The PDK used here is IHP SG13G2 with a modified .lib file: the timing, capacitance and power values were changed, while the .lef, .gds and wire RC files are unchanged. All results below are for the modified .lib, and differ from what the original PDK gives.

[src/rtl/wb_pipe_reg.sv]
// wb_pipe_reg: MEM->WB pipeline register for the five-stage MIPS core.
// Holds instruction, PC and write-back data under a valid/ready handshake.
// Supports flush and an optional two-entry skid mode.
// Decodes the register-file destination and write enable locally.
// Counts retired instructions (completed output handshakes).
//
// Parameters:
//   DATA_W  width of the write-back data path
//   SKID    0 = single entry, combinational in_ready
//           1 = head + skid entry, registered in_ready
//   CNT_W   width of the retire counter
//
// Ports:
//   clk, reset          clock, synchronous active-high reset
//   flush               squash every held entry this cycle
//   in_valid/in_ready   upstream (MEM) handshake
//   in_instr/in_pc/in_wd incoming instruction, PC, write-back data
//   out_valid/out_ready downstream (WB) handshake on the head entry
//   out_instr/out_pc/out_wd head entry contents
//   out_wa/out_we       decoded destination register and write enable
//   retired             number of completed output handshakes (wraps)
module wb_pipe_reg #(
  parameter int DATA_W = 32,
  parameter int SKID   = 0,
  parameter int CNT_W  = 32
) (
  input  logic              clk,
  input  logic              reset,
  input  logic              flush,
  input  logic              in_valid,
  output logic              in_ready,
  input  logic [31:0]       in_instr,
  input  logic [31:0]       in_pc,
  input  logic [DATA_W-1:0] in_wd,
  output logic              out_valid,
  input  logic              out_ready,
  output logic [31:0]       out_instr,
  output logic [31:0]       out_pc,
  output logic [DATA_W-1:0] out_wd,
  output logic [4:0]        out_wa,
  output logic              out_we,
  output logic [CNT_W-1:0]  retired
);

  typedef struct packed {
    logic [31:0]       instr;
    logic [31:0]       pc;
    logic [DATA_W-1:0] wd;
  } entry_t;

  entry_t             head_q, head_d;
  entry_t             skid_q, skid_d;
  entry_t             in_entry;
  logic               head_valid_q, head_valid_d;
  logic               skid_valid_q, skid_valid_d;
  logic               rdy_q, rdy_d;
  logic [CNT_W-1:0]   retired_q, retired_d;
  logic               accept;
  logic               xfer;

  logic [5:0]         op;
  logic [5:0]         funct;
  logic [4:0]         dest;
  logic               writes;

  assign in_entry = {in_instr, in_pc, in_wd};

  // In skid mode in_ready comes from a flop so out_ready never reaches it
  // combinationally; reset and flush still gate it immediately.
  assign in_ready = (SKID != 0) ? (rdy_q & ~reset & ~flush)
                                : (~reset & ~flush & (~head_valid_q | out_ready));

  assign accept = in_valid & in_ready;
  assign xfer   = head_valid_q & out_ready;

  // Next-state for the head/skid entries and the retire counter.
  // Flush wins over everything except the transfer count, which a
  // flush-cycle handshake still earns.
  always_comb begin
    head_d       = head_q;
    head_valid_d = head_valid_q;
    skid_d       = skid_q;
    skid_valid_d = skid_valid_q;
    retired_d    = xfer ? (retired_q + CNT_W'(1)) : retired_q;

    if (flush) begin
      head_d       = '0;
      head_valid_d = 1'b0;
      skid_d       = '0;
      skid_valid_d = 1'b0;
    end else if (SKID == 0) begin
      if (accept) begin
        head_d       = in_entry;
        head_valid_d = 1'b1;
      end else if (xfer) begin
        head_valid_d = 1'b0;
      end
    end else begin
      if (xfer) begin
        if (skid_valid_q) begin
          // in_ready was 0 here, so no incoming word competes for the skid
          head_d       = skid_q;
          skid_d       = '0;
          skid_valid_d = 1'b0;
        end else if (accept) begin
          head_d       = in_entry;
        end else begin
          head_valid_d = 1'b0;
        end
      end else if (accept) begin
        if (head_valid_q) begin
          skid_d       = in_entry;
          skid_valid_d = 1'b1;
        end else begin
          head_d       = in_entry;
          head_valid_d = 1'b1;
        end
      end
    end

    // Ready tracks "skid empty" one cycle late, which gives the required
    // fall-after-fill and rise-after-drain behaviour.
    rdy_d = ~skid_valid_d;
  end

  // State registers; reset leaves the skid empty so ready is set again
  // in the first cycle after reset is released.
  always_ff @(posedge clk) begin
    if (reset) begin
      head_q       <= '0;
      head_valid_q <= 1'b0;
      skid_q       <= '0;
      skid_valid_q <= 1'b0;
      rdy_q        <= 1'b1;
      retired_q    <= '0;
    end else begin
      head_q       <= head_d;
      head_valid_q <= head_valid_d;
      skid_q       <= skid_d;
      skid_valid_q <= skid_valid_d;
      rdy_q        <= rdy_d;
      retired_q    <= retired_d;
    end
  end

  assign op    = head_q.instr[31:26];
  assign funct = head_q.instr[5:0];

  // Destination decode from the head instruction.
  always_comb begin
    dest   = 5'd0;
    writes = 1'b0;
    case (op)
      6'b000000: begin
        dest = head_q.instr[15:11];
        case (funct)
          6'b001000, 6'b011000, 6'b011001, 6'b011010,
          6'b011011, 6'b010001, 6'b010011: writes = 1'b0;
          default:                         writes = 1'b1;
        endcase
      end
      6'b100000, 6'b100100, 6'b100001, 6'b100101, 6'b100011,
      6'b001000, 6'b001001, 6'b001010, 6'b001011,
      6'b001100, 6'b001101, 6'b001110, 6'b001111: begin
        dest   = head_q.instr[20:16];
        writes = 1'b1;
      end
      6'b000011: begin
        dest   = 5'd31;
        writes = 1'b1;
      end
      default: begin
        dest   = 5'd0;
        writes = 1'b0;
      end
    endcase
  end

  assign out_valid = head_valid_q;
  assign out_instr = head_q.instr;
  assign out_pc    = head_q.pc;
  assign out_wd    = head_q.wd;
  assign out_wa    = dest;
  // $0 is hard-wired, so a write to it is suppressed here.
  assign out_we    = head_valid_q & writes & (dest != 5'd0);
  assign retired   = retired_q;

endmodule

[config.mk]
export PLATFORM = ihp-sg13g2
export DESIGN_NAME = wb_pipe_reg
export DESIGN_NICKNAME = d
export VERILOG_FILES = /design/src/rtl/wb_pipe_reg.sv
export SDC_FILE = /design/constraint.sdc
export NUM_CORES = 1
export LEC_CHECK = 0
export ABC_AREA = 1
export BUFFER_PORTS_ARGS = -buffer_cell sg13g2_buf_1
export CORE_MARGIN = 18
export CORE_UTILIZATION = 51
export DETAILED_ROUTE_END_ITERATION = 10
export LIB_FILES = /design/modified/sg13g2_stdcell_typ_1p20V_25C.lib
export PLACE_DENSITY = 0.82
export RECOVER_POWER = 100
export SLEW_MARGIN = 20
export SYNTH_ARGS = -nofsm -noshare
export SYNTH_HDL_FRONTEND = slang
export SYNTH_SLANG_ARGS = --single-unit
[constraint.sdc]
create_clock -name clk -period 2.3 [get_ports clk]
set_input_delay 0.345 -clock clk [delete_from_list [all_inputs] [get_ports clk]]
set_output_delay 0.345 -clock clk [all_outputs]
set_load 0.02 [all_outputs]
[ihp-sg13g2_excerpts/config.mk]
# From ihp-sg13g2/config.mk (excerpt)
# A value set with ?= is a default, which the design's own settings replace.
export DONT_USE_CELLS += \
sg13g2_lgcp_1 \
sg13g2_sighold \
sg13g2_slgcp_1 \
sg13g2_dfrbp_2
export IO_PLACER_V ?= Metal2
export IO_PLACER_H ?= Metal3
export CORE_MARGIN ?= 17.5
export PLACE_DENSITY ?= 0.65
export MIN_ROUTING_LAYER    ?= Metal2
export MAX_ROUTING_LAYER    ?= Metal5
[ihp-sg13g2_excerpts/tech.lef]
# From ihp-sg13g2/lef/sg13g2_tech.lef (excerpt)
LAYER Metal1
  TYPE ROUTING ;
  DIRECTION HORIZONTAL ;
  PITCH 0.42 ;
  WIDTH 0.16 ;
END Metal1
LAYER Metal2
  TYPE ROUTING ;
  DIRECTION VERTICAL ;
  PITCH 0.48 ;
  WIDTH 0.20 ;
END Metal2
LAYER Metal3
  TYPE ROUTING ;
  DIRECTION HORIZONTAL ;
  PITCH 0.42 ;
  WIDTH 0.20 ;
END Metal3
LAYER Metal4
  TYPE ROUTING ;
  DIRECTION VERTICAL ;
  PITCH 0.48 ;
  WIDTH 0.20 ;
END Metal4
LAYER Metal5
  TYPE ROUTING ;
  DIRECTION HORIZONTAL ;
  PITCH 0.42 ;
  WIDTH 0.20 ;
END Metal5
# From ihp-sg13g2/lef/sg13g2_stdcell.lef (excerpt)
SITE CoreSite
  CLASS CORE ;
  SIZE 0.48 BY 3.78 ;
END CoreSite
[ihp-sg13g2_excerpts/setRC.tcl]
# From ihp-sg13g2/setRC.tcl (excerpt)
# kohm/um and pF/um, for estimates until the routed wires are extracted.
set_layer_rc -layer Metal2 -resistance 2.53519E-03 -capacitance 1.69121E-04
set_layer_rc -layer Metal3 -resistance 1.54329E-03 -capacitance 1.82832E-04
set_layer_rc -layer Metal4 -resistance 6.31424E-04 -capacitance 1.66454E-04
set_layer_rc -layer Metal5 -resistance 6.84051E-04 -capacitance 8.57431E-05
set_wire_rc -signal -resistance 2.07259E-03 -capacitance 1.73072E-04
set_wire_rc -clock -resistance 2.48603E-03 -capacitance 1.44812E-04
[ihp-sg13g2_excerpts/modified/cells.lib]
/* modified .lib: these are not the original PDK's values */
/* Excerpt of the modified library that the flow read. Cells: for some kinds of gate, the type with
   the most total area after synthesis of run 1. It also covers part of the worst setup path after
   layout of run 1. Delay tables are given for some arcs of that path, cut to the rows and columns
   near its slews and loads. Where several tables fit an arc's edges, the slowest sets its delay;
   tables that set no delay on this path are left out. Further tables are examples, with their first
   few index points only. Other cells, attributes and tables are omitted. */
/* /design/modified/sg13g2_stdcell_typ_1p20V_25C.lib (modified) */
library (sg13g2_stdcell_typ_1p20V_25C) {
  delay_model : table_lookup;
  capacitive_load_unit (1,pf);
  leakage_power_unit : "1pW";
  time_unit : "1ns";
  voltage_unit : "1V";
  nom_voltage : 1.2;
  power_lut_template (POWER_7x7ds1) {
    variable_1 : input_transition_time;
    variable_2 : total_output_net_capacitance;
  }
  lu_table_template (TIMING_DELAY_7x7ds1) {
    variable_1 : input_net_transition;
    variable_2 : total_output_net_capacitance;
  }
  power_lut_template (passive_POWER_7x1ds1) {
    variable_1 : input_transition_time;
  }
  cell (sg13g2_a21oi_1) {
    area : 9.072;
    cell_leakage_power : 147.675;
    pin (Y) {
      direction : "output";
      function : "!((A1*A2)+B1)";
    }
    pin (A1) {
      direction : "input";
      capacitance : 0.00373726;
    }
    pin (A2) {
      direction : "input";
      capacitance : 0.00378137;
    }
    pin (B1) {
      direction : "input";
      capacitance : 0.00356908;
    }
  }
  cell (sg13g2_a221oi_1) {
    area : 14.5152;
    pin (Y) {
      direction : "output";
      function : "!((A1*A2)+(B1*B2)+C1)";
      timing () {
        related_pin : "B1";
        timing_sense : negative_unate;
        timing_type : combinational;
        when : "(A1 * !A2 * B2 * !C1)";
        cell_rise (TIMING_DELAY_7x7ds1) {
          index_1 ("0.0186, 0.0966, 0.174");
          index_2 ("0.001, 0.0234");
          values ( \
            "0.0811203, 0.251797", \
            "0.103789, 0.277058", \
            "0.120348, 0.299129" \
          );
        }
      }
    }
    pin (A1) {
      direction : "input";
      capacitance : 0.00367852;
    }
    pin (A2) {
      direction : "input";
      capacitance : 0.00372306;
    }
    pin (B1) {
      direction : "input";
      capacitance : 0.00362642;
    }
    pin (B2) {
      direction : "input";
      capacitance : 0.00374553;
    }
    pin (C1) {
      direction : "input";
      capacitance : 0.00354132;
    }
  }
  cell (sg13g2_and2_1) {
    area : 9.072;
    cell_leakage_power : 242.194;
    pin (X) {
      direction : "output";
      function : "(A*B)";
      timing () {
        related_pin : "A";
        timing_sense : positive_unate;
        timing_type : combinational;
        cell_rise (TIMING_DELAY_7x7ds1) {
          index_1 ("0.0186, 0.0966");
          index_2 ("0.001, 0.0234, 0.039");
          values ( \
            "0.0841978, 0.171554, 0.227057", \
            "0.125079, 0.213671, 0.269077" \
          );
        }
      }
    }
    pin (A) {
      direction : "input";
      capacitance : 0.0021866;
    }
    pin (B) {
      direction : "input";
      capacitance : 0.00218106;
    }
  }
  cell (sg13g2_buf_1) {
    area : 7.2576;
    cell_leakage_power : 191.952;
    pin (X) {
      direction : "output";
      function : "A";
    }
    pin (A) {
      direction : "input";
      capacitance : 0.00287451;
    }
  }
  cell (sg13g2_buf_2) {
    area : 9.072;
    pin (X) {
      direction : "output";
      function : "A";
      timing () {
        related_pin : "A";
        timing_sense : positive_unate;
        timing_type : combinational;
        cell_rise (TIMING_DELAY_7x7ds1) {
          index_1 ("0.0966, 0.174");
          index_2 ("0.001, 0.0468, 0.078");
          values ( \
            "0.11408, 0.200962, 0.254297", \
            "0.143634, 0.232323, 0.28574" \
          );
        }
      }
    }
    pin (A) {
      direction : "input";
      capacitance : 0.00332646;
    }
  }
  cell (sg13g2_dfrbpq_1) {
    area : 48.9888;
    cell_leakage_power : 985.296;
    pin (Q) {
      direction : "output";
      function : "IQ";
      timing () {
        related_pin : "CLK";
        timing_sense : non_unate;
        timing_type : rising_edge;
        cell_rise (TIMING_DELAY_7x7ds1) {
          index_1 ("0.0186, 0.0966");
          index_2 ("0.001, 0.0234");
          values ( \
            "0.128176, 0.181676", \
            "0.158984, 0.212956" \
          );
        }
      }
    }
    pin (CLK) {
      direction : "input";
      capacitance : 0.00252041;
      internal_power () {
        rise_power (passive_POWER_7x1ds1) {
          index_1 ("0.0186, 0.0966");
          values ( \
            "0.0104945, 0.0101275" \
          );
        }
      }
    }
    pin (D) {
      direction : "input";
      capacitance : 0.00129185;
    }
    pin (RESET_B) {
      direction : "input";
      capacitance : 0.00462886;
    }
    ff (IQ,IQN) {
      clear : "RESET_B'";
      clocked_on : "CLK";
      next_state : "D";
    }
  }
  cell (sg13g2_inv_1) {
    area : 5.4432;
    cell_leakage_power : 132.307;
    pin (Y) {
      direction : "output";
      function : "!(A)";
      timing () {
        related_pin : "A";
        timing_sense : negative_unate;
        timing_type : combinational;
        cell_fall (TIMING_DELAY_7x7ds1) {
          index_1 ("0.0186, 0.0966, 0.174, 0.3294");
          index_2 ("0.001, 0.0234");
          values ( \
            "0.0186908, 0.0678193", \
            "0.0373031, 0.110779", \
            "0.0473824, 0.142781", \
            "0.06013, 0.19067" \
          );
        }
      }
      internal_power () {
        related_pin : "A";
        rise_power (POWER_7x7ds1) {
          index_1 ("0.0186, 0.0966");
          index_2 ("0.001, 0.0234, 0.039");
          values ( \
            "0.00142727, 0.00183538, 0.00182977", \
            "0.00142684, 0.0016082, 0.00168026" \
          );
        }
      }
    }
    pin (A) {
      direction : "input";
      capacitance : 0.00378503;
    }
  }
  cell (sg13g2_nand2_2) {
    area : 10.8864;
    cell_leakage_power : 250.528;
    pin (Y) {
      direction : "output";
      function : "!(A*B)";
      timing () {
        related_pin : "A";
        timing_sense : negative_unate;
        timing_type : combinational;
        cell_rise (TIMING_DELAY_7x7ds1) {
          index_1 ("0.0186, 0.0966");
          index_2 ("0.001, 0.0468, 0.078");
          values ( \
            "0.0259649, 0.1101, 0.165184", \
            "0.0494943, 0.164277, 0.221272" \
          );
        }
      }
    }
    pin (A) {
      direction : "input";
      capacitance : 0.00726911;
    }
    pin (B) {
      direction : "input";
      capacitance : 0.00742707;
    }
  }
  cell (sg13g2_nor3_1) {
    area : 9.072;
    cell_leakage_power : 109.347;
    pin (Y) {
      direction : "output";
      function : "!(A+B+C)";
      timing () {
        related_pin : "B";
        timing_sense : negative_unate;
        timing_type : combinational;
        cell_fall (TIMING_DELAY_7x7ds1) {
          index_1 ("0.0966, 0.174, 0.3294");
          index_2 ("0.001, 0.0234, 0.039");
          values ( \
            "0.0472008, 0.104903, 0.135339", \
            "0.0606781, 0.134899, 0.170547", \
            "0.0786037, 0.18008, 0.22558" \
          );
        }
      }
      timing () {
        related_pin : "C";
        timing_sense : negative_unate;
        timing_type : combinational;
        cell_fall (TIMING_DELAY_7x7ds1) {
          index_1 ("0.0966, 0.174");
          index_2 ("0.001, 0.0234");
          values ( \
            "0.0403099, 0.101527", \
            "0.0508388, 0.130719" \
          );
        }
      }
      internal_power () {
        related_pin : "C";
        rise_power (POWER_7x7ds1) {
          index_1 ("0.0186, 0.0966");
          index_2 ("0.001, 0.0234");
          values ( \
            "0.00243701, 0.00270508", \
            "0.00232626, 0.00252908" \
          );
        }
      }
    }
    pin (A) {
      direction : "input";
      capacitance : 0.00319164;
    }
    pin (B) {
      direction : "input";
      capacitance : 0.0032036;
    }
    pin (C) {
      direction : "input";
      capacitance : 0.00307269;
    }
  }
  cell (sg13g2_o21ai_1) {
    area : 9.072;
    cell_leakage_power : 216.554;
    pin (Y) {
      direction : "output";
      function : "!((A1+A2)*B1)";
      timing () {
        related_pin : "A2";
        timing_sense : negative_unate;
        timing_type : combinational;
        cell_rise (TIMING_DELAY_7x7ds1) {
          index_1 ("0.0186, 0.0966");
          index_2 ("0.001, 0.0234");
          values ( \
            "0.0836318, 0.309401", \
            "0.125693, 0.360349" \
          );
        }
      }
    }
    pin (A1) {
      direction : "input";
      capacitance : 0.00438302;
    }
    pin (A2) {
      direction : "input";
      capacitance : 0.00434278;
    }
    pin (B1) {
      direction : "input";
      capacitance : 0.00417252;
    }
  }
  cell (sg13g2_or4_1) {
    area : 14.5152;
    cell_leakage_power : 245.736;
    pin (X) {
      direction : "output";
      function : "(A+B+C+D)";
      timing () {
        related_pin : "A";
        timing_sense : positive_unate;
        timing_type : combinational;
        cell_rise (TIMING_DELAY_7x7ds1) {
          index_1 ("0.0186, 0.0966, 0.174");
          index_2 ("0.001, 0.0234, 0.039");
          values ( \
            "0.078358, 0.159142, 0.210396", \
            "0.128331, 0.208937, 0.260209", \
            "0.162863, 0.244902, 0.295987" \
          );
        }
      }
    }
    pin (A) {
      direction : "input";
      capacitance : 0.00222555;
    }
    pin (B) {
      direction : "input";
      capacitance : 0.00214755;
    }
    pin (C) {
      direction : "input";
      capacitance : 0.00211938;
    }
    pin (D) {
      direction : "input";
      capacitance : 0.00204877;
    }
  }
  cell (sg13g2_tiehi) {
    area : 7.2576;
    cell_leakage_power : 66.1954;
    pin (L_HI) {
      direction : "output";
      function : "1";
    }
  }
}
Results with the modified .lib:
# The excerpt's cells in the synthesized netlist of run 1
# lib_cell n area_um2
set synth_cell_usage {}
lappend synth_cell_usage {dfrbpq_1 129 6319.6}
lappend synth_cell_usage {inv_1 234 1273.7}
lappend synth_cell_usage {nor3_1 134 1215.6}
lappend synth_cell_usage {a21oi_1 105 952.6}
lappend synth_cell_usage {buf_1 36 261.3}
lappend synth_cell_usage {nand2_2 8 87.1}
lappend synth_cell_usage {o21ai_1 4 36.3}
lappend synth_cell_usage {and2_1 3 27.2}
lappend synth_cell_usage {a221oi_1 1 14.5}
lappend synth_cell_usage {or4_1 1 14.5}
lappend synth_cell_usage {tiehi 1 7.3}
lappend synth_cell_usage {{types not in the excerpt (10)} 84 772.9}
lappend synth_cell_usage {{all cells} 740 10982.5}

# Cell delays on the worst setup path of the routed design of run 1
# With extracted wires. A load is pins plus wire; the timer also models wire resistance, so a delay can differ from the table's value at that load.
dict set report layout_path_start {
  path_kind {reg2out}
  launch_clock_arrival_ns 0.5022
}
# lib_cell arc edges input_wire_delay_ns input_slew_ns fanout load_pF arc_delay_ns out_arrival_ns
set layout_path_arcs {}
lappend layout_path_arcs {dfrbpq_1 CLK->Q rise->rise 0.0000 0.0276 2 0.0098 0.1528 0.6551}
lappend layout_path_arcs {inv_1 A->Y rise->fall 0.0001 0.0406 3 0.0181 0.0664 0.7216}
lappend layout_path_arcs {nor3_1 C->Y fall->rise 0.0003 0.0609 2 0.0111 0.1360 0.8578}
lappend layout_path_arcs {nor3_1 C->Y rise->fall 0.0001 0.1471 1 0.0045 0.0586 0.9165}
lappend layout_path_arcs {nor2_1 B->Y fall->rise 0.0000 0.0390 3 0.0155 0.1099 1.0264}
lappend layout_path_arcs {inv_1 A->Y rise->fall 0.0001 0.1217 4 0.0213 0.1136 1.1402}
lappend layout_path_arcs {o21ai_1 A2->Y fall->rise 0.0001 0.0914 2 0.0095 0.2121 1.3524}
lappend layout_path_arcs {nor3_1 B->Y rise->fall 0.0000 0.1947 1 0.0058 0.0796 1.4320}
lappend layout_path_arcs {a221oi_1 B1->Y fall->rise 0.0001 0.0532 1 0.0085 0.1485 1.5805}
lappend layout_path_arcs {buf_2 A->X rise->rise 0.0001 0.1439 1 0.0262 0.1802 1.7608}
dict set report layout_path_end {
  arrival_ns 1.7614
  required_ns 1.9550
  slack_ns 0.1936
}

Results with the modified .lib:
==> results of run 1 <==
## logic make-up after synthesis
family / synth area share (%)
buf+inv: 14.0
compound gates: 9.23
simple gates: 19.1
flops: 57.5
other cells: 0.0661
## cells in the mapped netlist (4+ instances only)
cell type  instances
a21oi_1          105
nor4_2             6
o21ai_1            4
nand2_2            8
nor2_1            48
nand3_1            4
nor2b_1            5
nand2_1            8
dfrbpq_1         129
nor3_1           134
buf_1             36
inv_1            234
nand4_1            5
## per-stage QoR
stage,std cells,setup slack [ps]
CTS,1217,118
floorplan,868,489
global route,1227,6.32
detailed placement,1126,148
finish,1227,194
global placement,1126,222
## worst paths after layout
kind | start | end | slack [ps] | depth (start not counted)
setup / recovery | out_instr[26] | out_we | 190 | 9
hold / removal | in_pc[29] | out_pc[29] | 20 | 3
setup reg to reg | out_valid | retired[29] | 270 | 12
hold reg to reg | retired[7] | retired[7] | 270 | 2
## flip-flops by register name (all words and copies together), names as in the netlist
signal and cells:
out_pc 32, out_wd 32, out_valid 1, retired 32
out_instr 32
## area by class of cell
class	instances	area, sq um	area share (%)
Timing Repair Buffer	345	2950	18.3
Inverter	235	1280	7.97
Multi-Input combinational cell	339	3100	19.3
Sequential cell	129	6320	39.2
Clock buffer	50	1510	9.39
Tie cell	129	936	5.81
## routing by layer
metal / up-vias / global-route usage (%)
Metal1: 3241 / -
Metal2: 2772 / 30.5
Metal3: 199 / 16.2
Metal4: 3 / 0.472
Metal5: - / 0
## what timing repair did
action,CTS,global route
hold buffers,41,8
endpoints found under the setup margin,0,1
endpoints found under the hold margin,41,8
gates resized for setup,0,3
setup buffers,0,2
## report_power, final
part           total, mW  internal, mW  switching, mW
Sequential          2.99          2.96         0.0275
Clock               2.81          1.91          0.898
Combinational      0.337         0.125          0.212
Total               6.13          5.00           1.14
## worst min-delay path: stages
cell and delay [ps]:
buf_1 60, a21oi_1 60, inv_1 20
==> results.sh, run 1 <==
export IMPL_status="finished with violations"
export IMPL_violations="fanout limit"
export IMPL_cts_sinks=129
export IMPL_grt_pass1_vias=6206
export IMPL_finalCritPeriodShare_pct=91.6
export IMPL_yosysWarnings=1
export IMPL_drive_above_1_share_pct=5.38
export IMPL_syn_to_final_growth_pct=46.6
export IMPL_cp_slowest_cell="o21ai_1"
export IMPL_powerDensity_nw_per_um2=381
export IMPL_die_h_um=183
export IMPL_crit_family="simple AND/OR/NAND/NOR gates"
export IMPL_metal2Wirelength_um=15400
export IMPL_final_common_cell="buf_1"
export IMPL_cts_root_buf="buf_8"
export IMPL_vdd_drop_max_mv=5.52
export IMPL_ctsHtreeMaxLevel=5
export IMPL_routed_top_layer="Metal5"
export IMPL_syn_inst=740
export IMPL_grt_ovfl_total=0
export IMPL_initial_core_util_pct=52.2
export IMPL_grtUsageTotal_pct=11.3
export IMPL_relSlewSlack_pct=84.7
export IMPL_ys_types=21
export IMPL_maxSlewViolCount=0
export IMPL_crit_path_max_incr_delay_ps=210
export IMPL_syn_area_per_cell_sq_um=14.8
export IMPL_place_detailed_hpwl_um=20200
export IMPL_cp_end_kind="output port"
export IMPL_dr_wl_metal3_um=11300
export IMPL_grt_max_degree=17
export IMPL_path_clk_slew_ps=30
export IMPL_grt_pass1_wl_um=43200
export IMPL_ant_nets=0
export IMPL_hold_class="input pin to flip-flop"
export IMPL_wl_metal4_um=1470
export IMPL_clk_latency_ps=510
export IMPL_whs_ps=19.3
export IMPL_yosysTopAreaCell="dfrbpq_1"
export IMPL_taps=0
export IMPL_drv_fanout=1
export IMPL_dpl_cell_area_sq_um=13900
export IMPL_cts_buffers=49
export IMPL_io_buffer_count=236
export IMPL_cp_required_ps=1960
export IMPL_worstPathCellList="inv_1 -> nor3_1 -> nor3_1 -> nor2_1 -> inv_1 -> o21ai_1 -> nor3_1 -> a221oi_1 -> buf_2"
export IMPL_ys_seq_elements=129
export IMPL_final_area_sq_um=16100
export IMPL_period_minus_slack_ps=2110
export IMPL_routabilityCongestion=0.591
export IMPL_timing_critical_path_mode_cell="nor3_1"
export IMPL_drc=0
export IMPL_tritoncts="built"
export IMPL_layout_common_cells="buf_1 (296), inv_1 (233), nor3_1 (134)"
export IMPL_rows=38
export IMPL_layout_nets=1329
export IMPL_crit_path_max_fanout=4
export IMPL_wl_per_cell_um=23.0
export IMPL_die_x_um=183
export IMPL_vias=6215
export IMPL_cp_buffers_inverters=3
export IMPL_seq_area_frac_synth_pct=57.5
export IMPL_worstSetupPathType="flip-flop to output port"
export IMPL_crit_arrival_ps=1760
export IMPL_fin_skew_ps=9.47
export IMPL_hold_violations=0
export IMPL_diodes=0
export IMPL_rsz0062_at_grt="no"
export IMPL_max_freq_mhz=475
export IMPL_start_kind="flip-flop"
export IMPL_drt_pass1_iter_count=4
export IMPL_tightest_slew_ps=384
export IMPL_wl_um=28200
export IMPL_setup_viol=0
export IMPL_synth_top_area_share_pct=57.5
export IMPL_final_core_util_pct=76.6
export IMPL_core_area_sq_um=21000
export IMPL_syn_area_sq_um=11000
export IMPL_synth_top_cells_by_area="dfrbpq_1 (58%), inv_1 (12%), nor3_1 (11%), a21oi_1 (8.7%), nor2_1 (3.2%)"
export IMPL_die_area_sq_um=33400
export IMPL_ys_flop_type="dfrbpq_1"
export IMPL_io_pins=237
export IMPL_via_per_inst=5.07
export IMPL_power_total_mw=6.13
export IMPL_p_leak_nw=603
export IMPL_drt_iter0_drc=454
export IMPL_setup_tns_ps=0
export IMPL_clockBufferDepth=3
export IMPL_n_fill_cell=882
export IMPL_antenna_found_initial=0
export IMPL_maxCapViolations=0
Power figures use the tool's default switching activity.
==> inputs of run 2 (changes only) <==
ABC_AREA = unset   (was 1)
CORE_UTILIZATION = 50   (was 51)
PLACE_DENSITY = 0.81   (was 0.82)
Results with the modified .lib:
==> run 2 against run 1 <==
Effect of this change:
- combinational power down 15%
- setup slack improved by 24 ps
- register-to-register slack gained 30 ps
- the flow still finishes with violations (fanout limit)
- total power decreased by 1.1%
- critical path depth shrank 4
- sequential cell count is the same
- first-iteration DRC count fell by 22%
- clock skew decreased by 2.4 ps
- wire length shrank 12%
- cell count shrank 13%
- maximum frequency up 1.2%
- critical endpoint unchanged
==> results.sh, run 2 <==
export IMPL_cts_root_buf="buf_8"
export IMPL_drc=0
export IMPL_grtUsagemetal4_pct=0
export IMPL_vdd_drop_max_mv=2.75
export IMPL_tritoncts="built"
export IMPL_drt_iter0_drc=353
export IMPL_antenna_found_initial=0
export IMPL_yosysMostFrequentCell="dfrbpq_1"
export IMPL_io_pins=237
export IMPL_crit_path_max_fanout=6
export IMPL_path_clk_slew_ps=30
export IMPL_whs_path_depth=3
export IMPL_p_leak_nw=654
export IMPL_cts_setup_buffers=0
export IMPL_crit_path_max_incr_delay_ps=300
export IMPL_tightest_slew_ps=549
export IMPL_hold_class="input pin to flip-flop"
export IMPL_top_usage_layer="Metal2"
export IMPL_die_h_um=181
export IMPL_r2r_slack_ps=300
export IMPL_ant_nets=0
export IMPL_yosysTopAreaCell="dfrbpq_1"
export IMPL_grtUsageTotal_pct=10.0
export IMPL_seq_area_frac_synth_pct=59.9
export IMPL_metal2_usage_pct=25.4
export IMPL_finalNonFillerCells=1065
export IMPL_routabilityCongestion=0.592
export IMPL_yosysWarnings=1
export IMPL_setup_viol=0
export IMPL_die_x_um=181
export IMPL_core_area_sq_um=20800
export IMPL_rsz0062_at_grt="no"
export IMPL_status="finished with violations"
export IMPL_cp_end_kind="output port"
export IMPL_drive_above_1_share_pct=4.60
export IMPL_fin_skew_ps=7.08
export IMPL_crit_arrival_ps=1740
export IMPL_drt_pass1_iter_count=4
export IMPL_grt_max_degree=17
export IMPL_clockBufferDepth=3
export IMPL_wl_per_cell_um=23.2
export IMPL_cts_resized=0
export IMPL_layout_nets=1167
export IMPL_synth_top_cells_by_area="dfrbpq_1 (60%), nand3_1 (9.5%), o21ai_1 (8.9%), inv_1 (5.4%), xor2_1 (2.8%)"
export IMPL_syn_area_per_cell_sq_um=16.9
export IMPL_ys_flop_type="dfrbpq_1"
export IMPL_clk_latency_ps=500
export IMPL_diodes=0
export IMPL_synth_top_area_share_pct=59.9
export IMPL_cp_slowest_cell="nor3_1"
export IMPL_grt_use_metal3_pct=15.8
export IMPL_final_common_cell="buf_1"
export IMPL_violations="fanout limit"
export IMPL_final_area_sq_um=14900
export IMPL_dpl_cell_area_sq_um=13400
export IMPL_period_minus_slack_ps=2080
export IMPL_maxSlewViolCount=0
export IMPL_syn_inst=623
export IMPL_via_per_inst=5.06
export IMPL_grt_pass1_vias=5582
export IMPL_placed_cells=1015
export IMPL_drv_fanout=1
export IMPL_start_kind="flip-flop"
export IMPL_grt_ovfl_total=0
export IMPL_synth_common_cells="dfrbpq_1 (129), nand3_1 (110), inv_1 (105), o21ai_1 (103)"
export IMPL_powerDensity_nw_per_um2=408
export IMPL_wl_um=24700
export IMPL_cp_required_ps=1960
export IMPL_power_total_mw=6.07
export IMPL_layout_common_cells="buf_1 (307), dfrbpq_1 (129), tiehi (129)"
export IMPL_place_detailed_hpwl_um=19600
export IMPL_hold_violations=0
export IMPL_cts_sinks=129
export IMPL_worst_r2r_cell_count=7
export IMPL_cts_buffers=49
export IMPL_taps=0
export IMPL_max_freq_mhz=480
export IMPL_hp_start="in_wd[28]"
export IMPL_io_buffer_count=236
export IMPL_ctsHtreeMaxLevel=5
export IMPL_rows=38
export IMPL_finalCritPeriodShare_pct=90.5
export IMPL_syn_to_final_growth_pct=41.0
export IMPL_worstPathCellList="or4_1 -> nor3_1 -> nand3_1 -> a21oi_1 -> buf_1"
export IMPL_syn_area_sq_um=10600
export IMPL_vias=5390
export IMPL_cts_hold_fix_buffers=0
export IMPL_maxCapViolations=0
export IMPL_die_area_sq_um=32900
export IMPL_r2r_start="out_valid"
export IMPL_reg2reg_to="retired[19]"
export IMPL_relSlewSlack_pct=78.1
export IMPL_ys_seq_elements=129
export IMPL_n_fill_cell=956
export IMPL_min_to="out_wd[28]"
export IMPL_ys_types=26
export IMPL_final_core_util_pct=71.4
export IMPL_setup_tns_ps=0
export IMPL_initial_core_util_pct=50.7
export IMPL_worstSetupPathType="flip-flop to output port"
export IMPL_grt_pass1_wl_um=38000
## run 2: cell types whose count changed in the layout (fill, tap and decap cells not counted), moves of 6 or more
cell           previous run  this run
a21oi_1                 105         4
buf_1                   296       307
dlygate4sd3_1            49         0
inv_1                   233       105
nand3_1                   4       110
nor2_1                   48        38
nor2b_1                   4        10
nor3_1                  134         3
nor4_2                    6         0
o21ai_1                   4       103
xnor2_1                   0         8
xor2_1                    0        20
## run 2: routing by layer
layer / up-vias / wire length, um
Metal1: 2909 / -
Metal2: 2376 / 12900
Metal3: 105 / 11200
Metal4: 0 / 645
Metal5: - / 0
## run 2: worst max path at each step
stage	startpoint	end	slack, ps	cells after the start
2_1_floorplan	reset	out_instr[0]	580	9
3_3_place_gp	out_ready	out_wd[24]	450	9
3_5_place_dp	reset	out_pc[5]	410	8
4_1_cts	out_instr[31]	out_we	200	5
5_1_grt	out_instr[31]	out_we	90	5
6_report	out_instr[31]	out_we	220	5
## run 2: critical path, delay by kind of cell, from the launching register on
family | cells | cell delay, ps
buffers and inverters | 1 | 170
AOI/OAI and AO/OA | 1 | 110
DFF | 1 | 180
and+or+nand+nor | 3 | 770
## run 2: stage by stage
stage	setup slack (ps)	hold slack, ps
after floorplan	584	324
after global placement	451	276
after detailed placement	407	284
after CTS	202	23.2
after global routing	89.7	21.7
final	218	45.0
## run 2: logic make-up (layout without fill, tap and decap cells)
logic type                count (synthesis)  after routing  share of synthesized area (%)
xor gates and xnor gates                 28             28                           3.85
other                                     1            129                         0.0688
buffers and inverters                   147            461                           8.51
and+or+nand+nor                         203            203                           17.3
muxes                                     3              3                          0.516
AOI/OAI and AO/OA                       112            112                           9.89
DFF                                     129            129                           59.9
## run 2: final cells by class
| type | instances | area (sq um) | area share [%] |
|---|---|---|---|
| Clock buffer | 50 | 1510 | 10.2 |
| Sequential cell | 129 | 6320 | 42.5 |
| Tie cell | 129 | 936 | 6.29 |
| Multi-Input combinational cell | 346 | 3320 | 22.3 |
| Inverter | 105 | 572 | 3.84 |
| Timing Repair Buffer | 306 | 2220 | 14.9 |
## run 2: power by group
part	switching (mW)	internal [mW]
clock network	0.880	1.91
registers	0.0303	2.96
logic	0.202	0.0848
total	1.11	4.95
==> inputs of run 3 (changes only) <==
CORE_UTILIZATION = 45   (was 50)
PLACE_DENSITY = 0.77   (was 0.81)
clock period = 1.9 ns   (was 2.3 ns; I/O delays follow)
Results with the modified .lib:
==> run 3 against run 2 <==
Effect of this change:
- the flow finishes with violations (fanout limit, setup timing)
- first-iteration DRC count rose by 50%
- die area up 8.9%
- clock skew increased by 3.9 ps
- non-clock buffer count increased by 106
- via count rose by 14%
- clock power grew 22%
- cell count rose by 10%
- design area up 12%
- critical path depth up 1
- sequential share of layout area decreased by 4.6 points
- count of clock-buffer cells in the layout stayed put
- critical path type unchanged
- largest cell class unchanged
==> results.sh, run 3 (synthesis results as in run 2) <==
export IMPL_layout_nets=1273
export IMPL_final_core_util_pct=72.4
export IMPL_violations="fanout limit, setup timing"
export IMPL_diodes=0
export IMPL_grt_ovfl_total=0
export IMPL_drt_iter0_drc=531
export IMPL_worstSetupPathType="flip-flop to output port"
export IMPL_cts_root_buf="buf_8"
export IMPL_maxSlewViolCount=0
export IMPL_cp_slowest_cell="or4_1"
export IMPL_cts_buffers=49
export IMPL_die_area_sq_um=35800
export IMPL_crit_path_max_fanout=3
export IMPL_timing_critical_path_mode_cell="a21oi_2"
export IMPL_clockBufferDepth=3
export IMPL_cts_sinks=129
export IMPL_syn_to_final_growth_pct=58.3
export IMPL_metal2Wirelength_um=16600
export IMPL_antenna_found_initial=0
export IMPL_powerDensity_nw_per_um2=451
export IMPL_maxCapViolations=0
export IMPL_die_x_um=189
export IMPL_clk_latency_ps=520
export IMPL_wl_metal4_um=2010
export IMPL_cp_required_ps=1620
export IMPL_via_per_inst=5.26
export IMPL_drc=0
export IMPL_cp_end_kind="output port"
export IMPL_path_clk_slew_ps=30
export IMPL_ant_nets=0
export IMPL_rsz0062_at_grt="yes"
export IMPL_routabilityCongestion=0.595
export IMPL_rows=40
export IMPL_fin_skew_ps=11.0
export IMPL_tightest_slew_ps=324
export IMPL_drt_pass1_iter_count=5
export IMPL_final_common_cell="buf_1"
export IMPL_fin_ws_ps=-77.6
export IMPL_drv_fanout=1
export IMPL_power_total_mw=7.54
export IMPL_core_area_sq_um=23100
export IMPL_ctsHtreeMaxLevel=5
export IMPL_grt_pass1_wl_um=45500
export IMPL_n_fill_cell=911
export IMPL_relSlewSlack_pct=87.1
export IMPL_taps=0
export IMPL_dr_wl_metal3_um=12000
export IMPL_max_freq_mhz=506
export IMPL_grt_max_degree=17
export IMPL_tritoncts="built"
export IMPL_grt_pass1_vias=6211
export IMPL_vias=6165
export IMPL_wl_per_cell_um=26.2
export IMPL_layout_common_cells="buf_1 (292), tiehi (129), dfrbpq_1 (124)"
export IMPL_crit_path_max_incr_delay_ps=310
export IMPL_io_pins=237
export IMPL_io_buffer_count=236
export IMPL_place_detailed_hpwl_um=19700
export IMPL_status="finished with violations"
export IMPL_hold_class="input pin to flip-flop"
export IMPL_grtUsageTotal_pct=11.3
export IMPL_start_kind="flip-flop"
export IMPL_crit_family="simple AND/OR/NAND/NOR gates"
export IMPL_period_minus_slack_ps=1980
export IMPL_crit_arrival_ps=1690
export IMPL_pre_cts_ws_ps=53.4
export IMPL_wl_um=30600
export IMPL_die_h_um=189
export IMPL_setup_viol=4
export IMPL_worstPathCellList="or4_1 -> or3_1 -> o21ai_1 -> a21oi_2 -> a21oi_2 -> buf_8"
export IMPL_hold_violations=0
export IMPL_drive_above_1_share_pct=7.60
export IMPL_finalCritPeriodShare_pct=104
export IMPL_vdd_drop_max_mv=8.08
export IMPL_p_leak_nw=779
export IMPL_initial_core_util_pct=45.7
export IMPL_cp_buffers_inverters=1
## run 3: changes by cell type in the layout (fill, tap and decap cells not counted), moves of 2 or more
cell	change
dlygate4sd3_1	+92
a21oi_1	-2
buf_4	+4
buf_1	-15
buf_2	+17
buf_8	+8
dfrbpq_2	+5
dfrbpq_1	-5
a21oi_2	+2
## run 3: per-stage QoR
step	cells	TNS, ps	area, sq um	hold slack, ps
2_1_floorplan	751	0	11500	324
3_3_place_gp	1019	0	13600	276
5_1_grt	1171	-825	16700	1.12
3_5_place_dp	1021	0	13600	283
6_report	1171	-179	16700	18.8
4_1_cts	1167	-8.49	16600	2.07
## run 3: cell type report
type,instances,area [sq um],area share [%]
flip-flops and latches,129,6330,37.9
inverters,105,572,3.42
clock buffers,50,1510,9.05
tie cells,129,936,5.60
repair buffers,412,4020,24.0
multi-input cells,346,3350,20.0
## run 3: worst paths after layout
kind,start,slack [ps],depth (start not counted),endpoint
setup / recovery,out_instr[28],-80,6,out_we
hold / removal,in_wd[4],20,3,out_wd[4]
setup reg to reg,out_valid,260,6,retired[29]
hold reg to reg,out_pc[9],290,2,out_pc[9]
## run 3: worst reg2reg max path, delay by kind of cell (launching register included)
kind	cells	stage delay (ps)
and+or+nand+nor	3	780
DFF	1	210
buffers and inverters	1	240
AOI/OAI and AO/OA	2	320
## run 3: metal layers
metal   part of all wire (%)  up-vias  track usage (%)
Metal2                    54     2795             30.4
Metal1                     -     3115                -
Metal3                    39      255             15.7
Metal4                   6.5        0             1.14
Metal5                     0        -                0
## run 3: repair_timing
item | CTS | global route
pin swaps | 9 | 8
endpoints found under the hold margin | 91 | 1
setup endpoints to repair | 6 | 11
gates cloned | 0 | 0
hold buffers | 91 | 1
resized for setup | 9 | 9
setup buffers | 5 | 3
## run 3: power breakdown
part,internal (mW),switching (mW)
clock network,2.32,1.09
registers,3.58,0.0382
logic,0.214,0.293
total,6.11,1.42
